<file path="config.mk">
export PLATFORM = ihp-sg13g2
export DESIGN_NAME = l2_port_arbiter_flat
export DESIGN_NICKNAME = d
export VERILOG_FILES = /design/src/rtl/l2_port_arbiter_if.sv /design/src/rtl/l2_port_arbiter.sv /design/src/flat_wrapper.sv
export SDC_FILE = /design/constraint.sdc
export NUM_CORES = 1
export LEC_CHECK = 0
export BUFFER_PORTS_ARGS = -buffer_cell sg13g2_buf_2
export CAP_MARGIN = 20
export CORE_AREA = 25 25 530 533
export CTS_CLUSTER_SIZE = 4
export DETAILED_ROUTE_END_ITERATION = 6
export DIE_AREA = 0 0 555 558
export PLACE_DENSITY = 0.43
export SKIP_LAST_GASP = 1
export SYNTH_ARGS = -nofsm -noshare
export SYNTH_HDL_FRONTEND = slang
export SYNTH_SLANG_ARGS = --single-unit
</file>
<file path="constraint.sdc">
create_clock -name clk -period 1.5 [get_ports clk]
set_input_delay 0.15 -clock clk [delete_from_list [all_inputs] [get_ports clk]]
set_output_delay 0.15 -clock clk [all_outputs]
set_load 0.01 [all_outputs]
</file>
<file path="src/rtl/l2_port_arbiter_if.sv">
// Bundle of the icache, dcache and L2 upstream port signals around l2_port_arbiter.
// The slave modport is the arbiter's view; master is the requester/L2 side.
interface l2_port_arbiter_if #(
    parameter int unsigned s_line = 256,
    parameter int unsigned s_addr = 32
);
    logic              i_read;
    logic              i_write;
    logic [s_addr-1:0] i_address;
    logic [s_line-1:0] i_wdata;
    logic [s_line-1:0] i_rdata;
    logic              i_resp;

    logic              d_read;
    logic              d_write;
    logic [s_addr-1:0] d_address;
    logic [s_line-1:0] d_wdata;
    logic [s_line-1:0] d_rdata;
    logic              d_resp;

    logic              l2_read;
    logic              l2_write;
    logic [s_addr-1:0] l2_address;
    logic [s_line-1:0] l2_wdata;
    logic [s_line-1:0] l2_rdata;
    logic              l2_resp;

    modport slave (
        input  i_read, i_write, i_address, i_wdata,
        output i_rdata, i_resp,
        input  d_read, d_write, d_address, d_wdata,
        output d_rdata, d_resp,
        output l2_read, l2_write, l2_address, l2_wdata,
        input  l2_rdata, l2_resp
    );

    modport master (
        output i_read, i_write, i_address, i_wdata,
        input  i_rdata, i_resp,
        output d_read, d_write, d_address, d_wdata,
        input  d_rdata, d_resp,
        input  l2_read, l2_write, l2_address, l2_wdata,
        output l2_rdata, l2_resp
    );
endinterface

</file>
<file path="src/rtl/l2_port_arbiter.sv">
// Arbitrates the L1 icache/dcache line ports onto the single L2 upstream port.
// Dcache wins ties unless the icache has been passed over starve_limit times in a row.
module l2_port_arbiter #(
    parameter int unsigned s_line       = 256,
    parameter int unsigned s_addr       = 32,
    parameter int unsigned starve_limit = 4
) (
    input  logic               clk,
    input  logic               rst_n,
    l2_port_arbiter_if.slave   bus
);
    localparam int unsigned CNT_W    = 4;
    localparam logic [CNT_W-1:0] CNT_MAX  = '1;
    localparam logic [CNT_W-1:0] STARVE_LIM = CNT_W'(starve_limit);

    typedef enum logic [1:0] {
        IDLE   = 2'd0,
        BUSY_I = 2'd1,
        BUSY_D = 2'd2
    } state_t;

    state_t            state_q, state_d;
    logic              rd_q, rd_d;
    logic              wr_q, wr_d;
    logic [s_addr-1:0] addr_q, addr_d;
    logic [s_line-1:0] wdata_q, wdata_d;
    logic [CNT_W-1:0]  cnt_q, cnt_d;

    logic i_req;
    logic d_req;
    logic grant_i;
    logic grant_d;
    logic i_resp_c;
    logic d_resp_c;

    assign i_req = bus.i_read | bus.i_write;
    assign d_req = bus.d_read | bus.d_write;

    // Next-state, grant, latch and starvation-counter logic
    always_comb begin
        state_d  = state_q;
        rd_d     = rd_q;
        wr_d     = wr_q;
        addr_d   = addr_q;
        wdata_d  = wdata_q;
        cnt_d    = cnt_q;
        grant_i  = 1'b0;
        grant_d  = 1'b0;
        i_resp_c = 1'b0;
        d_resp_c = 1'b0;

        unique case (state_q)
            IDLE: begin
                if (d_req && (!i_req || (cnt_q < STARVE_LIM))) begin
                    grant_d = 1'b1;
                end else if (i_req) begin
                    grant_i = 1'b1;
                end
            end
            BUSY_I: begin
                if (bus.l2_resp) begin
                    i_resp_c = 1'b1;
                    state_d  = IDLE;
                end
            end
            BUSY_D: begin
                if (bus.l2_resp) begin
                    d_resp_c = 1'b1;
                    state_d  = IDLE;
                end
            end
            default: state_d = IDLE;
        endcase

        if (grant_d) begin
            state_d = BUSY_D;
            wr_d    = bus.d_write;
            rd_d    = ~bus.d_write;
            addr_d  = bus.d_address;
            wdata_d = bus.d_wdata;
        end else if (grant_i) begin
            state_d = BUSY_I;
            wr_d    = bus.i_write;
            rd_d    = ~bus.i_write;
            addr_d  = bus.i_address;
            wdata_d = bus.i_wdata;
        end else if (i_resp_c || d_resp_c) begin
            // Drop the command on completion so the following IDLE cycle is quiet
            rd_d = 1'b0;
            wr_d = 1'b0;
        end

        if (grant_i) begin
            cnt_d = '0;
        end else if (grant_d && i_req) begin
            cnt_d = (cnt_q == CNT_MAX) ? cnt_q : cnt_q + CNT_W'(1);
        end else if ((state_q == IDLE) && !i_req) begin
            cnt_d = '0;
        end
    end

    always_ff @(posedge clk or negedge rst_n) begin
        if (!rst_n) begin
            state_q <= IDLE;
            rd_q    <= 1'b0;
            wr_q    <= 1'b0;
            addr_q  <= '0;
            wdata_q <= '0;
            cnt_q   <= '0;
        end else begin
            state_q <= state_d;
            rd_q    <= rd_d;
            wr_q    <= wr_d;
            addr_q  <= addr_d;
            wdata_q <= wdata_d;
            cnt_q   <= cnt_d;
        end
    end

    assign bus.l2_read    = rd_q;
    assign bus.l2_write   = wr_q;
    assign bus.l2_address = addr_q;
    assign bus.l2_wdata   = wdata_q;
    assign bus.i_resp     = i_resp_c;
    assign bus.d_resp     = d_resp_c;
    assign bus.i_rdata    = bus.l2_rdata;
    assign bus.d_rdata    = bus.l2_rdata;
endmodule

</file>
<file path="src/flat_wrapper.sv">
// flat-port wrapper written by rule: the top's interface ports become plain ports
module l2_port_arbiter_flat 
#(
    parameter int unsigned s_line       = 256,
    parameter int unsigned s_addr       = 32,
    parameter int unsigned starve_limit = 4
)
  (clk, rst_n, bus_i_read, bus_i_write, bus_i_address, bus_i_wdata, bus_i_rdata, bus_i_resp, bus_d_read, bus_d_write, bus_d_address, bus_d_wdata, bus_d_rdata, bus_d_resp, bus_l2_read, bus_l2_write, bus_l2_address, bus_l2_wdata, bus_l2_rdata, bus_l2_resp);
  l2_port_arbiter_if #(.s_line(s_line), .s_addr(s_addr)) bus_i ();
  input  logic clk;
  input  logic rst_n;
  input wire logic [$bits(bus_i.i_read)-1:0] bus_i_read;
  input wire logic [$bits(bus_i.i_write)-1:0] bus_i_write;
  input wire logic [$bits(bus_i.i_address)-1:0] bus_i_address;
  input wire logic [$bits(bus_i.i_wdata)-1:0] bus_i_wdata;
  output wire logic [$bits(bus_i.i_rdata)-1:0] bus_i_rdata;
  output wire logic [$bits(bus_i.i_resp)-1:0] bus_i_resp;
  input wire logic [$bits(bus_i.d_read)-1:0] bus_d_read;
  input wire logic [$bits(bus_i.d_write)-1:0] bus_d_write;
  input wire logic [$bits(bus_i.d_address)-1:0] bus_d_address;
  input wire logic [$bits(bus_i.d_wdata)-1:0] bus_d_wdata;
  output wire logic [$bits(bus_i.d_rdata)-1:0] bus_d_rdata;
  output wire logic [$bits(bus_i.d_resp)-1:0] bus_d_resp;
  output wire logic [$bits(bus_i.l2_read)-1:0] bus_l2_read;
  output wire logic [$bits(bus_i.l2_write)-1:0] bus_l2_write;
  output wire logic [$bits(bus_i.l2_address)-1:0] bus_l2_address;
  output wire logic [$bits(bus_i.l2_wdata)-1:0] bus_l2_wdata;
  input wire logic [$bits(bus_i.l2_rdata)-1:0] bus_l2_rdata;
  input wire logic [$bits(bus_i.l2_resp)-1:0] bus_l2_resp;
  assign bus_i.i_read = bus_i_read;
  assign bus_i.i_write = bus_i_write;
  assign bus_i.i_address = bus_i_address;
  assign bus_i.i_wdata = bus_i_wdata;
  assign bus_i_rdata = bus_i.i_rdata;
  assign bus_i_resp = bus_i.i_resp;
  assign bus_i.d_read = bus_d_read;
  assign bus_i.d_write = bus_d_write;
  assign bus_i.d_address = bus_d_address;
  assign bus_i.d_wdata = bus_d_wdata;
  assign bus_d_rdata = bus_i.d_rdata;
  assign bus_d_resp = bus_i.d_resp;
  assign bus_l2_read = bus_i.l2_read;
  assign bus_l2_write = bus_i.l2_write;
  assign bus_l2_address = bus_i.l2_address;
  assign bus_l2_wdata = bus_i.l2_wdata;
  assign bus_i.l2_rdata = bus_l2_rdata;
  assign bus_i.l2_resp = bus_l2_resp;
  l2_port_arbiter #(.s_line(s_line), .s_addr(s_addr), .starve_limit(starve_limit)) u_core (.clk(clk), .rst_n(rst_n), .bus(bus_i));
endmodule
</file>
==> results of run 1 <==
-- sequential cells by signal (all words and copies together) (netlist names) --
signal,count
u_core.bus.l2_read,1
u_core.bus.l2_address,32
u_core.state_q,2
u_core.bus.l2_wdata,256
u_core.bus.l2_write,1
u_core.cnt_q,3
-- worst max-delay path: stages --
cell and delay, ns:
dlygate4sd3_1 0.38, buf_2 0.11, o21ai_1 0.12, nand2b_1 0.12, nor2_2 0.12, buf_8 0.13
buf_2 0.15, buf_1 0.19, a221oi_1 0.13
-- timing repair --
item,in CTS,in global routing
hold buffers,540,26
resized for setup,0,3
setup buffers,0,2
endpoints found under the hold margin,290,26
setup endpoints to repair,0,35
-- metal layers --
metal   track usage [%]  routed length [um]  part of all wire (%)
Metal5            1.491               10120                   5.3
Metal3            15.43              105300                    55
Metal4           0.2752                3706                   1.9
Metal2            13.21               73630                    38
-- per-stage QoR --
stage	TNS, ns	util, %	instance area (sq um)	hold WS (ns)
final	0	18.83	48110	0.06291
after global routing	0	18.83	48110	0.003867
after global placement	-0.02469	13.47	34410	0.2855
after floorplan	0	-	30090	0.2470
after CTS	0	18.64	47640	-0.08104
after detailed placement	0	13.47	34420	0.2901
-- worst max-delay path by stage --
stage / slack [ns] / to / cells after the start / from
2_1_floorplan: 0.42 / u_core.bus.l2_address[10]$_DFFE_PN0P_ / 9 / u_core.state_q[0]$_DFFE_PN0P_
3_3_place_gp: -0.008 / u_core.bus.l2_wdata[52]$_DFFE_PN0P_ / 8 / bus_i_read
3_5_place_dp: 0.01 / u_core.bus.l2_wdata[38]$_DFFE_PN0P_ / 8 / bus_i_read
4_1_cts: 0.01 / u_core.bus.l2_wdata[52]$_DFFE_PN0P_ / 9 / bus_i_write
5_1_grt: 0.02 / u_core.bus.l2_wdata[93]$_DFFE_PN0P_ / 7 / u_core.state_q[1]$_DFFE_PN0P_
6_report: 0.08 / u_core.bus.l2_wdata[33]$_DFFE_PN0P_ / 9 / bus_i_write
-- layout by cell type (no fill, tap or decap), types with 2 or more instances in the layout --
cell,instances
nor2_2,3
buf_16,98
a221oi_1,288
buf_2,930
nor2_1,292
a21oi_1,2
nor4_1,2
inv_1,582
buf_1,147
o21ai_1,9
and3_1,2
dfrbpq_1,295
nand2b_1,4
or2_1,2
dlygate4sd3_1,566
buf_8,19
buf_4,12
-- report_power, final --
part / total (W) / switching (W) / internal, W
Clock: 0.0131 / 0.00373 / 0.00935
Sequential: 0.0171 / 0.00163 / 0.0155
Combinational: 0.0120 / 0.00698 / 0.00507
-- kinds of logic after synthesis --
logic type,count (synthesis),synth area share (%)
buffers and inverters,1192,29.83
and+or+nand+nor,312,7.741
AOI/OAI and AO/OA,302,14.35
DFF,295,48.02
muxes,1,0.06029
-- area by class of cell --
cell class / count / area [sq um] / share of cell area, %
Antenna cell: 1 / 5.443 / 0.01131
Clock buffer: 97 / 4400 / 9.146
Clock inverter: 1 / 5.443 / 0.01131
Inverter: 581 / 3163 / 6.574
Multi-Input combinational cell: 615 / 6670 / 13.86
Sequential cell: 295 / 14450 / 30.04
Timing Repair Buffer: 1675 / 19410 / 40.35
==> run_summary.xml, run 1 <==
<?xml version="1.0" encoding="UTF-8"?>
<metrics>
  <group name="finish">
    <metric name="final_layout_size_suffix_gt1_share" unit="%">32.60</metric>
    <metric name="final_cell_count_no_fill" unit="">3265</metric>
    <metric name="synthToLayoutAreaGrowth" unit="%">59.86</metric>
    <metric name="layout.nets" unit="">4098</metric>
    <metric name="fillers" unit="">18000</metric>
  </group>
  <group name="cts">
    <metric name="clkSinkCount" unit="">295</metric>
    <metric name="cts_tree" unit="">built</metric>
    <metric name="cts_buffers" unit="">91</metric>
    <metric name="cts_htree_levels" unit="">4</metric>
    <metric name="clkSlewWorstSetupHoldPaths" unit="ns">0.02</metric>
    <metric name="clock_path_buffers" unit="">3</metric>
    <metric name="clock-root-buffer" unit="">buf_16</metric>
    <metric name="worst_skew_pair.late_latency" unit="ns">0.36</metric>
  </group>
  <group name="critical_path">
    <metric name="setup.worst_path.start_class" unit="">input pin</metric>
    <metric name="r2r_setup_slack" unit="ns">0.12</metric>
    <metric name="r2r.worst_path.cells" unit="">8</metric>
    <metric name="cp.arrival" unit="ns">1.62</metric>
    <metric name="timing.rr.start" unit="">u_core.state_q[1]$_DFFE_PN0P_</metric>
    <metric name="timing.critical_path.required" unit="ns">1.70</metric>
    <metric name="critical_path.endpoint_type" unit="">flip-flop</metric>
    <metric name="worstPathMaxFanout" unit="">8</metric>
    <metric name="r2r-end" unit="">u_core.bus.l2_wdata[129]$_DFFE_PN0P_</metric>
    <metric name="criticalPathCategory" unit="">input pin to flip-flop</metric>
  </group>
  <group name="power">
    <metric name="fin_total_pwr" unit="W">0.04225</metric>
    <metric name="p_leak" unit="nW">13420</metric>
    <metric name="cellPowerDensity" unit="nW/um^2">878.2</metric>
    <metric name="irDropWorstVdd" unit="uV">15650</metric>
  </group>
  <group name="synthesis">
    <metric name="synth.yosys.warnings" unit="">1</metric>
    <metric name="yosys_register_bits" unit="">295</metric>
    <metric name="postSynth.topFlopCell" unit="">dfrbpq_1</metric>
    <metric name="synth_top_area_cell" unit="">dfrbpq_1</metric>
    <metric name="yosysUniqueCellTypes" unit="">27</metric>
    <metric name="post_synth_most_frequent_cells" unit="">inv_1, buf_1, dfrbpq_1</metric>
    <metric name="ys_top_cells_by_area" unit="">dfrbpq_1, a221oi_1, buf_1</metric>
    <metric name="syn-num-nets" unit="">2941</metric>
    <metric name="synthDominantCellAreaShare" unit="%">48.02</metric>
    <metric name="synth_cells" unit="">2102</metric>
    <metric name="synth_area" unit="sq um">30090</metric>
    <metric name="syn_area_cell" unit="sq um">14.32</metric>
    <metric name="synth_most_common_cell" unit="">inv_1</metric>
    <metric name="yosysSeqAreaShare" unit="%">48.02</metric>
  </group>
  <group name="die">
    <metric name="placementRows" unit="">134</metric>
    <metric name="die_ht" unit="um">558</metric>
    <metric name="number_of_tapcells" unit="">0</metric>
    <metric name="die_width" unit="um">555</metric>
    <metric name="die_area" unit="sq um">309700</metric>
    <metric name="initial_core_util" unit="%">11.78</metric>
    <metric name="floorplan.io_pins" unit="">1643</metric>
    <metric name="core_area" unit="sq um">255500</metric>
  </group>
  <group name="placed_design">
    <metric name="placedCellCount" unit="">2598</metric>
    <metric name="portBuffers" unit="">874</metric>
    <metric name="gp_routability_congestion" unit="">0.6488</metric>
    <metric name="dp_hpwl" unit="um">161400</metric>
    <metric name="place_ws" unit="ns">0.01356</metric>
  </group>
  <group name="min_path">
    <metric name="min-delay-path-class" unit="">input pin to flip-flop</metric>
    <metric name="worst_hold_path.endpoint" unit="">u_core.bus.l2_wdata[205]$_DFFE_PN0P_</metric>
    <metric name="hold_start" unit="">bus_i_wdata[205]</metric>
    <metric name="hold-path-cell-count" unit="">3</metric>
  </group>
  <group name="sta">
    <metric name="pins_over_their_fanout_limit" unit="">1</metric>
    <metric name="final-setup-viol-count" unit="">0</metric>
    <metric name="max_freq" unit="GHz">0.7061</metric>
    <metric name="post-route-worst-setup-slack" unit="ns">0.08374</metric>
    <metric name="skew" unit="ns">0.01532</metric>
    <metric name="slew_headroom" unit="%">89.12</metric>
    <metric name="period_share" unit="%">94.42</metric>
    <metric name="final_period_minus_worst_setup_slack" unit="ns">1.416</metric>
    <metric name="finalHoldViolCount" unit="">0</metric>
    <metric name="worst-slew-pin-transition" unit="ns">0.2728</metric>
    <metric name="grt_setup_unrepaired" unit="">false</metric>
    <metric name="drv_slew" unit="">0</metric>
  </group>
  <group name="global_routing">
    <metric name="grt_first_pass_wirelength" unit="um">241900</metric>
    <metric name="track_usage" unit="%">7.716</metric>
    <metric name="global_route.overflow_total" unit="">0</metric>
    <metric name="grt_max_degree" unit="">17</metric>
    <metric name="first_global_vias" unit="">20840</metric>
    <metric name="grt_antenna_before_repair" unit="">5</metric>
  </group>
  <group name="detailed_routing">
    <metric name="postRouteAntennaNets" unit="">0</metric>
    <metric name="route.detailed.drc" unit="">0</metric>
    <metric name="routed_via_density" unit="">5.759</metric>
    <metric name="detailroute.via_count" unit="">18800</metric>
    <metric name="drt_wl_total" unit="um">192700</metric>
    <metric name="detail_route.first_pass.iterations" unit="">5</metric>
    <metric name="drt-initial-drc-count" unit="">1113</metric>
    <metric name="wl_per_cell" unit="um">59.03</metric>
  </group>
  <group name="run_status">
    <metric name="failed_checks" unit="">fanout limit</metric>
    <metric name="status" unit="">finished with violations</metric>
  </group>
  <group name="job">
    <metric name="timing.max_cap.violations" unit="">0</metric>
  </group>
</metrics>
No activity file was read; power rests on OpenSTA's default activity.
==> run 2, diff against run 1 <==
--- a/config.mk
+++ b/config.mk
@@ -8,9 +8,11 @@
 export BUFFER_PORTS_ARGS = -buffer_cell sg13g2_buf_2
 export CAP_MARGIN = 20
 export CORE_AREA = 25 25 530 533
+export CTS_BUF_LIST = sg13g2_buf_4
 export CTS_CLUSTER_SIZE = 4
 export DETAILED_ROUTE_END_ITERATION = 6
 export DIE_AREA = 0 0 555 558
+export GPL_ROUTABILITY_DRIVEN = 1
 export PLACE_DENSITY = 0.43
 export SKIP_LAST_GASP = 1
 export SYNTH_ARGS = -nofsm -noshare
==> run 2 against run 1 <==
Critical path depth shrank 2. Flip-flop and latch count is the same. The flow still finishes with violations (fanout limit). Combinational power is essentially flat. Setup slack lost 0.0050 ns. Register-to-register slack lost 0.04 ns. First-iteration DRC count grew 30%. Global-route usage shrank 0.060 points. Wire length grew 2.1%. Sequential share of layout area grew 0.44 points. Hold slack gained 0.070 ns. Utilization shrank 0.27 points.
==> run_summary.xml, run 2 (synthesis results as in run 1) <==
<?xml version="1.0" encoding="UTF-8"?>
<metrics>
  <group name="detailed_routing">
    <metric name="route.detailed.drc" unit="">0</metric>
    <metric name="detail_route.first_pass.iterations" unit="">5</metric>
    <metric name="postRouteAntennaNets" unit="">0</metric>
    <metric name="drt_wl_total" unit="um">196700</metric>
    <metric name="drt-initial-drc-count" unit="">1443</metric>
    <metric name="routed_via_density" unit="">5.779</metric>
    <metric name="wl_per_cell" unit="um">57.63</metric>
    <metric name="detailroute.via_count" unit="">19730</metric>
  </group>
  <group name="die">
    <metric name="placementRows" unit="">134</metric>
    <metric name="core_area" unit="sq um">255500</metric>
    <metric name="die_area" unit="sq um">309700</metric>
    <metric name="die_ht" unit="um">558</metric>
    <metric name="floorplan.io_pins" unit="">1643</metric>
    <metric name="initial_core_util" unit="%">11.78</metric>
    <metric name="die_width" unit="um">555</metric>
    <metric name="number_of_tapcells" unit="">0</metric>
  </group>
  <group name="global_routing">
    <metric name="global_route.overflow_total" unit="">0</metric>
    <metric name="grt_antenna_before_repair" unit="">6</metric>
    <metric name="grt_first_pass_wirelength" unit="um">240100</metric>
    <metric name="first_global_vias" unit="">20840</metric>
    <metric name="grt_max_degree" unit="">17</metric>
    <metric name="track_usage" unit="%">7.656</metric>
  </group>
  <group name="critical_path">
    <metric name="timing.rr.start" unit="">u_core.state_q[1]$_DFFE_PN0P_</metric>
    <metric name="setup.worst_path.start" unit="">u_core.state_q[1]$_DFFE_PN0P_</metric>
    <metric name="setup.worst_path.start_class" unit="">flip-flop</metric>
    <metric name="criticalPathCategory" unit="">flip-flop to flip-flop</metric>
    <metric name="cp.arrival" unit="ns">1.85</metric>
    <metric name="critical_path.endpoint_type" unit="">flip-flop</metric>
    <metric name="worstPathMaxFanout" unit="">7</metric>
    <metric name="timing.critical_path.required" unit="ns">1.93</metric>
    <metric name="r2r.worst_path.cells" unit="">7</metric>
  </group>
  <group name="run_status">
    <metric name="failed_checks" unit="">fanout limit</metric>
    <metric name="status" unit="">finished with violations</metric>
  </group>
  <group name="min_path">
    <metric name="hold_start" unit="">bus_i_address[6]</metric>
    <metric name="min-delay-path-class" unit="">input pin to flip-flop</metric>
    <metric name="hold-path-cell-count" unit="">4</metric>
  </group>
  <group name="placed_design">
    <metric name="dp_hpwl" unit="um">161400</metric>
    <metric name="placedCellCount" unit="">2598</metric>
    <metric name="place_area" unit="sq um">34420</metric>
    <metric name="gp_routability_congestion" unit="">0.6488</metric>
    <metric name="portBuffers" unit="">874</metric>
  </group>
  <group name="finish">
    <metric name="final_cell_count_no_fill" unit="">3413</metric>
    <metric name="largest_reg_flops" unit="">256</metric>
    <metric name="final_layout_size_suffix_gt1_share" unit="%">31.28</metric>
    <metric name="mostFrequentLayoutCells" unit="">buf_2, dlygate4sd3_1, inv_1</metric>
    <metric name="fillers" unit="">18060</metric>
    <metric name="finish.instance_area" unit="sq um">47410</metric>
    <metric name="layout_commonest_cell" unit="">buf_2</metric>
    <metric name="synthToLayoutAreaGrowth" unit="%">57.55</metric>
    <metric name="finish.utilization" unit="%">18.56</metric>
    <metric name="layout.nets" unit="">4239</metric>
  </group>
  <group name="sta">
    <metric name="period_share" unit="%">94.75</metric>
    <metric name="final_period_minus_worst_setup_slack" unit="ns">1.421</metric>
    <metric name="finalHoldWorstSlack" unit="ns">0.1324</metric>
    <metric name="slew_headroom" unit="%">89.98</metric>
    <metric name="pins_over_their_fanout_limit" unit="">1</metric>
    <metric name="skew" unit="ns">0.06262</metric>
    <metric name="worst-slew-pin-transition" unit="ns">0.2512</metric>
    <metric name="finalHoldViolCount" unit="">0</metric>
    <metric name="drv_slew" unit="">0</metric>
    <metric name="final-setup-viol-count" unit="">0</metric>
    <metric name="max_freq" unit="GHz">0.7036</metric>
  </group>
  <group name="power">
    <metric name="p_leak" unit="nW">13420</metric>
    <metric name="cellPowerDensity" unit="nW/um^2">723.3</metric>
    <metric name="fin_total_pwr" unit="W">0.03430</metric>
    <metric name="irDropWorstVdd" unit="uV">11030</metric>
  </group>
  <group name="cts">
    <metric name="clock_path_buffers" unit="">3</metric>
    <metric name="worst_skew_pair.late_latency" unit="ns">0.61</metric>
    <metric name="cts_buffers" unit="">94</metric>
    <metric name="cts_htree_levels" unit="">4</metric>
    <metric name="cts_tree" unit="">built</metric>
    <metric name="clock-root-buffer" unit="">buf_4</metric>
    <metric name="clkSinkCount" unit="">295</metric>
    <metric name="clkSlewWorstSetupHoldPaths" unit="ns">0.05</metric>
  </group>
  <group name="job">
    <metric name="timing.max_cap.violations" unit="">0</metric>
  </group>
</metrics>
-- run 2: cell count changes in the layout (fill, tap and decap cells not counted), sizes merged --
cell / delta
antennanp: +1
dlygate4sd3: +138
inv: +9
-- run 2: per-layer routing --
layer / track usage (%) / up-vias / routed length (um)
Metal3: 15.47 / 741 / 106100
Metal2: 12.90 / 9827 / 75780
Metal1: - / 8980 / -
Metal5: 1.491 / - / 10410
Metal4: 0.2752 / 177 / 4420
-- run 2: cell type report --
cell class,count,area [sq um],share of cell area (%)
clock buffer,97,1408,2.970
antenna,2,10.89,0.02296
clock inverter,10,59.88,0.1263
inverter,581,3163,6.670
timing repair buffer,1813,21650,45.67
sequential,295,14450,30.48
multi-input combinational,615,6668,14.06
-- run 2: timing repair --
action                     in CTS  in global routing
hold buffers                  542                162
resized for setup               0                  3
setup endpoints to repair       0                 54
hold endpoints to repair      296                124
setup buffers                   0                  2
-- run 2: worst paths after layout --
check / to / slack (ns)
setup / recovery: u_core.bus.l2_write$_DFFE_PN0P_ / 0.08
hold / removal: u_core.bus.l2_address[6]$_DFFE_PN0P_ / 0.13
setup reg to reg: u_core.bus.l2_write$_DFFE_PN0P_ / 0.08
hold reg to reg: u_core.bus.l2_wdata[134]$_DFFE_PN0P_ / 0.31
max in group asynchronous: u_core.bus.l2_wdata[225]$_DFFE_PN0P_ / 0.46
min in group asynchronous: u_core.bus.l2_wdata[138]$_DFFE_PN0P_ / 0.44
-- run 2: critical path, cell delays in order (launching register included) --
cell and delay [ns]:
dfrbpq_1 0.20, or2_2 0.20, a21oi_2 0.12, buf_8 0.12, buf_1 0.14, or4_1 0.11
o21ai_1 0.04, dlygate4sd3_1 0.38
-- run 2: metrics by stage --
stage | setup slack (ns) | setup TNS, ns
5_1_grt | -0.002508 | -0.002508
2_1_floorplan | 0.4203 | 0
3_3_place_gp | -0.007735 | -0.02469
6_report | 0.07877 | 0
4_1_cts | 0.04143 | 0
3_5_place_dp | 0.01356 | 0
-- run 2: where the power goes --
part	total, W	internal [W]	switching (W)
sequential	0.0171	0.0154	0.00165
combinational	0.0123	0.00528	0.00706
clock	0.00487	0.00238	0.00248
total	0.0343	0.0231	0.0112
==> run 3, diff against run 2 <==
==> constraint.sdc (replaced) <==
create_clock -name clk -period 1.4 [get_ports clk]
set_input_delay 0.14 -clock clk [delete_from_list [all_inputs] [get_ports clk]]
set_output_delay 0.14 -clock clk [all_outputs]
set_load 0.01 [all_outputs]
==> run 3 against run 2 <==
The flow still finishes with violations (fanout limit). Setup slack worse by 0.011 ns. First-iteration DRC count is 3.0% lower. Register-to-register slack hardly changed. Critical path depth is 1 higher. Cell count is 1.8% higher. Maximum frequency is 6.7% higher. Wire length is 1.3% higher. Flip-flop and latch count stayed put. Sequential share of layout area is 0.63 points lower. Largest cell class unchanged.
==> run_summary.xml, run 3 (synthesis results as in run 1) <==
<?xml version="1.0" encoding="UTF-8"?>
<metrics>
  <group name="critical_path">
    <metric name="cpMaxStageDelayCell" unit="">dfrbpq_2</metric>
    <metric name="cp.arrival" unit="ns">1.73</metric>
    <metric name="critical_path.endpoint_type" unit="">flip-flop</metric>
    <metric name="worstPathMaxFanout" unit="">7</metric>
    <metric name="crit_top_cell" unit="">buf_8</metric>
    <metric name="timing.critical_path.required" unit="ns">1.80</metric>
    <metric name="path_buf_inv" unit="">4</metric>
    <metric name="critical_path.max_stage_delay" unit="ns">0.20</metric>
    <metric name="setup.worst_path.start_class" unit="">flip-flop</metric>
    <metric name="timing.critical_path.cells" unit="">or2_2 -&gt; a21oi_2 -&gt; buf_8 -&gt; buf_2 -&gt; buf_8 -&gt; buf_1 -&gt; nor2_1 -&gt; a221oi_1</metric>
    <metric name="criticalPathCategory" unit="">flip-flop to flip-flop</metric>
    <metric name="critical_path.top_delay_family" unit="">buffers and inverters</metric>
  </group>
  <group name="detailed_routing">
    <metric name="detailroute.via_count" unit="">20170</metric>
    <metric name="detail_route.first_pass.iterations" unit="">5</metric>
    <metric name="drt_wl_total" unit="um">199200</metric>
    <metric name="drt-initial-drc-count" unit="">1399</metric>
    <metric name="postRouteAntennaNets" unit="">0</metric>
    <metric name="route.detailed.drc" unit="">0</metric>
    <metric name="routed_via_density" unit="">5.805</metric>
    <metric name="wl_per_cell" unit="um">57.33</metric>
  </group>
  <group name="sta">
    <metric name="drv_slew" unit="">0</metric>
    <metric name="final-setup-viol-count" unit="">0</metric>
    <metric name="final_period_minus_worst_setup_slack" unit="ns">1.332</metric>
    <metric name="period_share" unit="%">95.17</metric>
    <metric name="max_freq" unit="GHz">0.7505</metric>
    <metric name="post-route-worst-setup-slack" unit="ns">0.06762</metric>
    <metric name="finalHoldViolCount" unit="">0</metric>
    <metric name="slew_headroom" unit="%">88.94</metric>
    <metric name="pins_over_their_fanout_limit" unit="">1</metric>
    <metric name="grt_setup_unrepaired" unit="">true</metric>
    <metric name="skew" unit="ns">0.03121</metric>
    <metric name="worst-slew-pin-transition" unit="ns">0.2773</metric>
  </group>
  <group name="power">
    <metric name="irDropWorstVdd" unit="uV">21670</metric>
    <metric name="cellPowerDensity" unit="nW/um^2">768.0</metric>
    <metric name="fin_total_pwr" unit="W">0.03719</metric>
    <metric name="p_leak" unit="nW">13370</metric>
  </group>
  <group name="die">
    <metric name="die_width" unit="um">555</metric>
    <metric name="die_ht" unit="um">558</metric>
    <metric name="initial_core_util" unit="%">11.78</metric>
    <metric name="floorplan.io_pins" unit="">1643</metric>
    <metric name="placementRows" unit="">134</metric>
    <metric name="die_area" unit="sq um">309700</metric>
    <metric name="core_area" unit="sq um">255500</metric>
    <metric name="number_of_tapcells" unit="">0</metric>
  </group>
  <group name="global_routing">
    <metric name="grt_antenna_before_repair" unit="">6</metric>
    <metric name="grt_first_pass_wirelength" unit="um">241500</metric>
    <metric name="grt_max_degree" unit="">17</metric>
    <metric name="track_usage" unit="%">7.706</metric>
    <metric name="global_route.overflow_total" unit="">0</metric>
    <metric name="first_global_vias" unit="">20980</metric>
  </group>
  <group name="finish">
    <metric name="final_cell_count_no_fill" unit="">3474</metric>
    <metric name="synthToLayoutAreaGrowth" unit="%">60.92</metric>
    <metric name="mostFrequentLayoutCells" unit="">buf_2, dlygate4sd3_1, inv_1</metric>
    <metric name="largest_reg_flops" unit="">256</metric>
    <metric name="final_layout_size_suffix_gt1_share" unit="%">31.94</metric>
    <metric name="layout.nets" unit="">4302</metric>
    <metric name="layout_commonest_cell" unit="">buf_2</metric>
  </group>
  <group name="placed_design">
    <metric name="placedCellCount" unit="">2629</metric>
    <metric name="place_ws" unit="ns">-0.3422</metric>
    <metric name="portBuffers" unit="">874</metric>
    <metric name="dp_hpwl" unit="um">162800</metric>
    <metric name="gp_routability_congestion" unit="">0.6538</metric>
  </group>
  <group name="min_path">
    <metric name="min-delay-path-class" unit="">input pin to flip-flop</metric>
  </group>
  <group name="cts">
    <metric name="clkSinkCount" unit="">295</metric>
    <metric name="clkSlewWorstSetupHoldPaths" unit="ns">0.05</metric>
    <metric name="cts_htree_levels" unit="">4</metric>
    <metric name="clock-root-buffer" unit="">buf_4</metric>
    <metric name="cts_tree" unit="">built</metric>
    <metric name="clock_path_buffers" unit="">3</metric>
    <metric name="cts_buffers" unit="">94</metric>
    <metric name="worst_skew_pair.late_latency" unit="ns">0.58</metric>
  </group>
  <group name="job">
    <metric name="timing.max_cap.violations" unit="">0</metric>
  </group>
  <group name="run_status">
    <metric name="failed_checks" unit="">fanout limit</metric>
    <metric name="status" unit="">finished with violations</metric>
  </group>
</metrics>
## run 3: changes by cell type in the layout (fill, tap and decap cells not counted), sizes merged
cell	previous run	this run
buf	1206	1243
dlygate4sd3	704	730
inv	591	589
## run 3: where the power goes
part / internal, W / total [W] / switching, W
Combinational: 0.00602 / 0.0137 / 0.00770
Sequential: 0.0165 / 0.0183 / 0.00176
Clock: 0.00255 / 0.00517 / 0.00261
## run 3: area by class of cell
cell class,instances,area [sq um]
fillers,18030,207100
clock buffers,97,1408
flip-flops and latches,295,14460
diodes,2,10.89
repair buffers,1876,22650
clock inverters,8,52.62
multi-input cells,615,6672
inverters,581,3181
## run 3: worst paths after layout
kind | startpoint | end | slack (ns) | cells past startpoint
setup / recovery | u_core.state_q[1]$_DFFE_PN0P_ | u_core.bus.l2_wdata[201]$_DFFE_PN0P_ | 0.07 | 8
hold / removal | bus_i_address[11] | u_core.bus.l2_address[11]$_DFFE_PN0P_ | 0.13 | 4
setup reg to reg | u_core.state_q[1]$_DFFE_PN0P_ | u_core.bus.l2_wdata[201]$_DFFE_PN0P_ | 0.07 | 8
hold reg to reg | u_core.cnt_q[1]$_DFFE_PN0P_ | u_core.cnt_q[1]$_DFFE_PN0P_ | 0.31 | 1
max in group asynchronous | rst_n | u_core.bus.l2_address[14]$_DFFE_PN0P_ | 0.50 | 5
min in group asynchronous | rst_n | u_core.bus.l2_wdata[115]$_DFFE_PN0P_ | 0.45 | 4
## run 3: through the flow
| step | area [sq um] | hold WS [ns] | utilization [%] | setup TNS [ns] |
|---|---|---|---|---|
| 5_1_grt | 48430 | -0.01405 | 18.95 | -0.2350 |
| 3_3_place_gp | 34800 | 0.2801 | 13.62 | -9.791 |
| 6_report | 48430 | 0.1339 | 18.95 | 0 |
| 3_5_place_dp | 34830 | 0.2801 | 13.63 | -16.34 |
| 4_1_cts | 45300 | -0.3038 | 17.73 | -0.01230 |
| 2_1_floorplan | 30090 | 0.2370 | - | 0 |
## run 3: tightest hold or removal path: cells and delay by family
kind | cells | cell delay [ns]
buffers and inverters | 3 | 0.48
AOI/OAI and AO/OA | 1 | 0.06
## run 3: timing repair
item | 4_1_cts | 5_1_grt
setup endpoints to repair | 51 | 30
pin swaps | 1 | 0
hold buffers | 548 | 182
endpoints found under the hold margin | 295 | 135
setup buffers | 1 | 7
resized for setup | 13 | 20
## run 3: metal layers
| metal | GRT usage, % | routed length, um | vias to the layer above |
|---|---|---|---|
| Metal5 | 1.496 | 10200 | - |
| Metal4 | 0.2567 | 5672 | 184 |
| Metal3 | 15.56 | 107300 | 851 |
| Metal2 | 13.02 | 75960 | 10020 |
| Metal1 | - | - | 9108 |
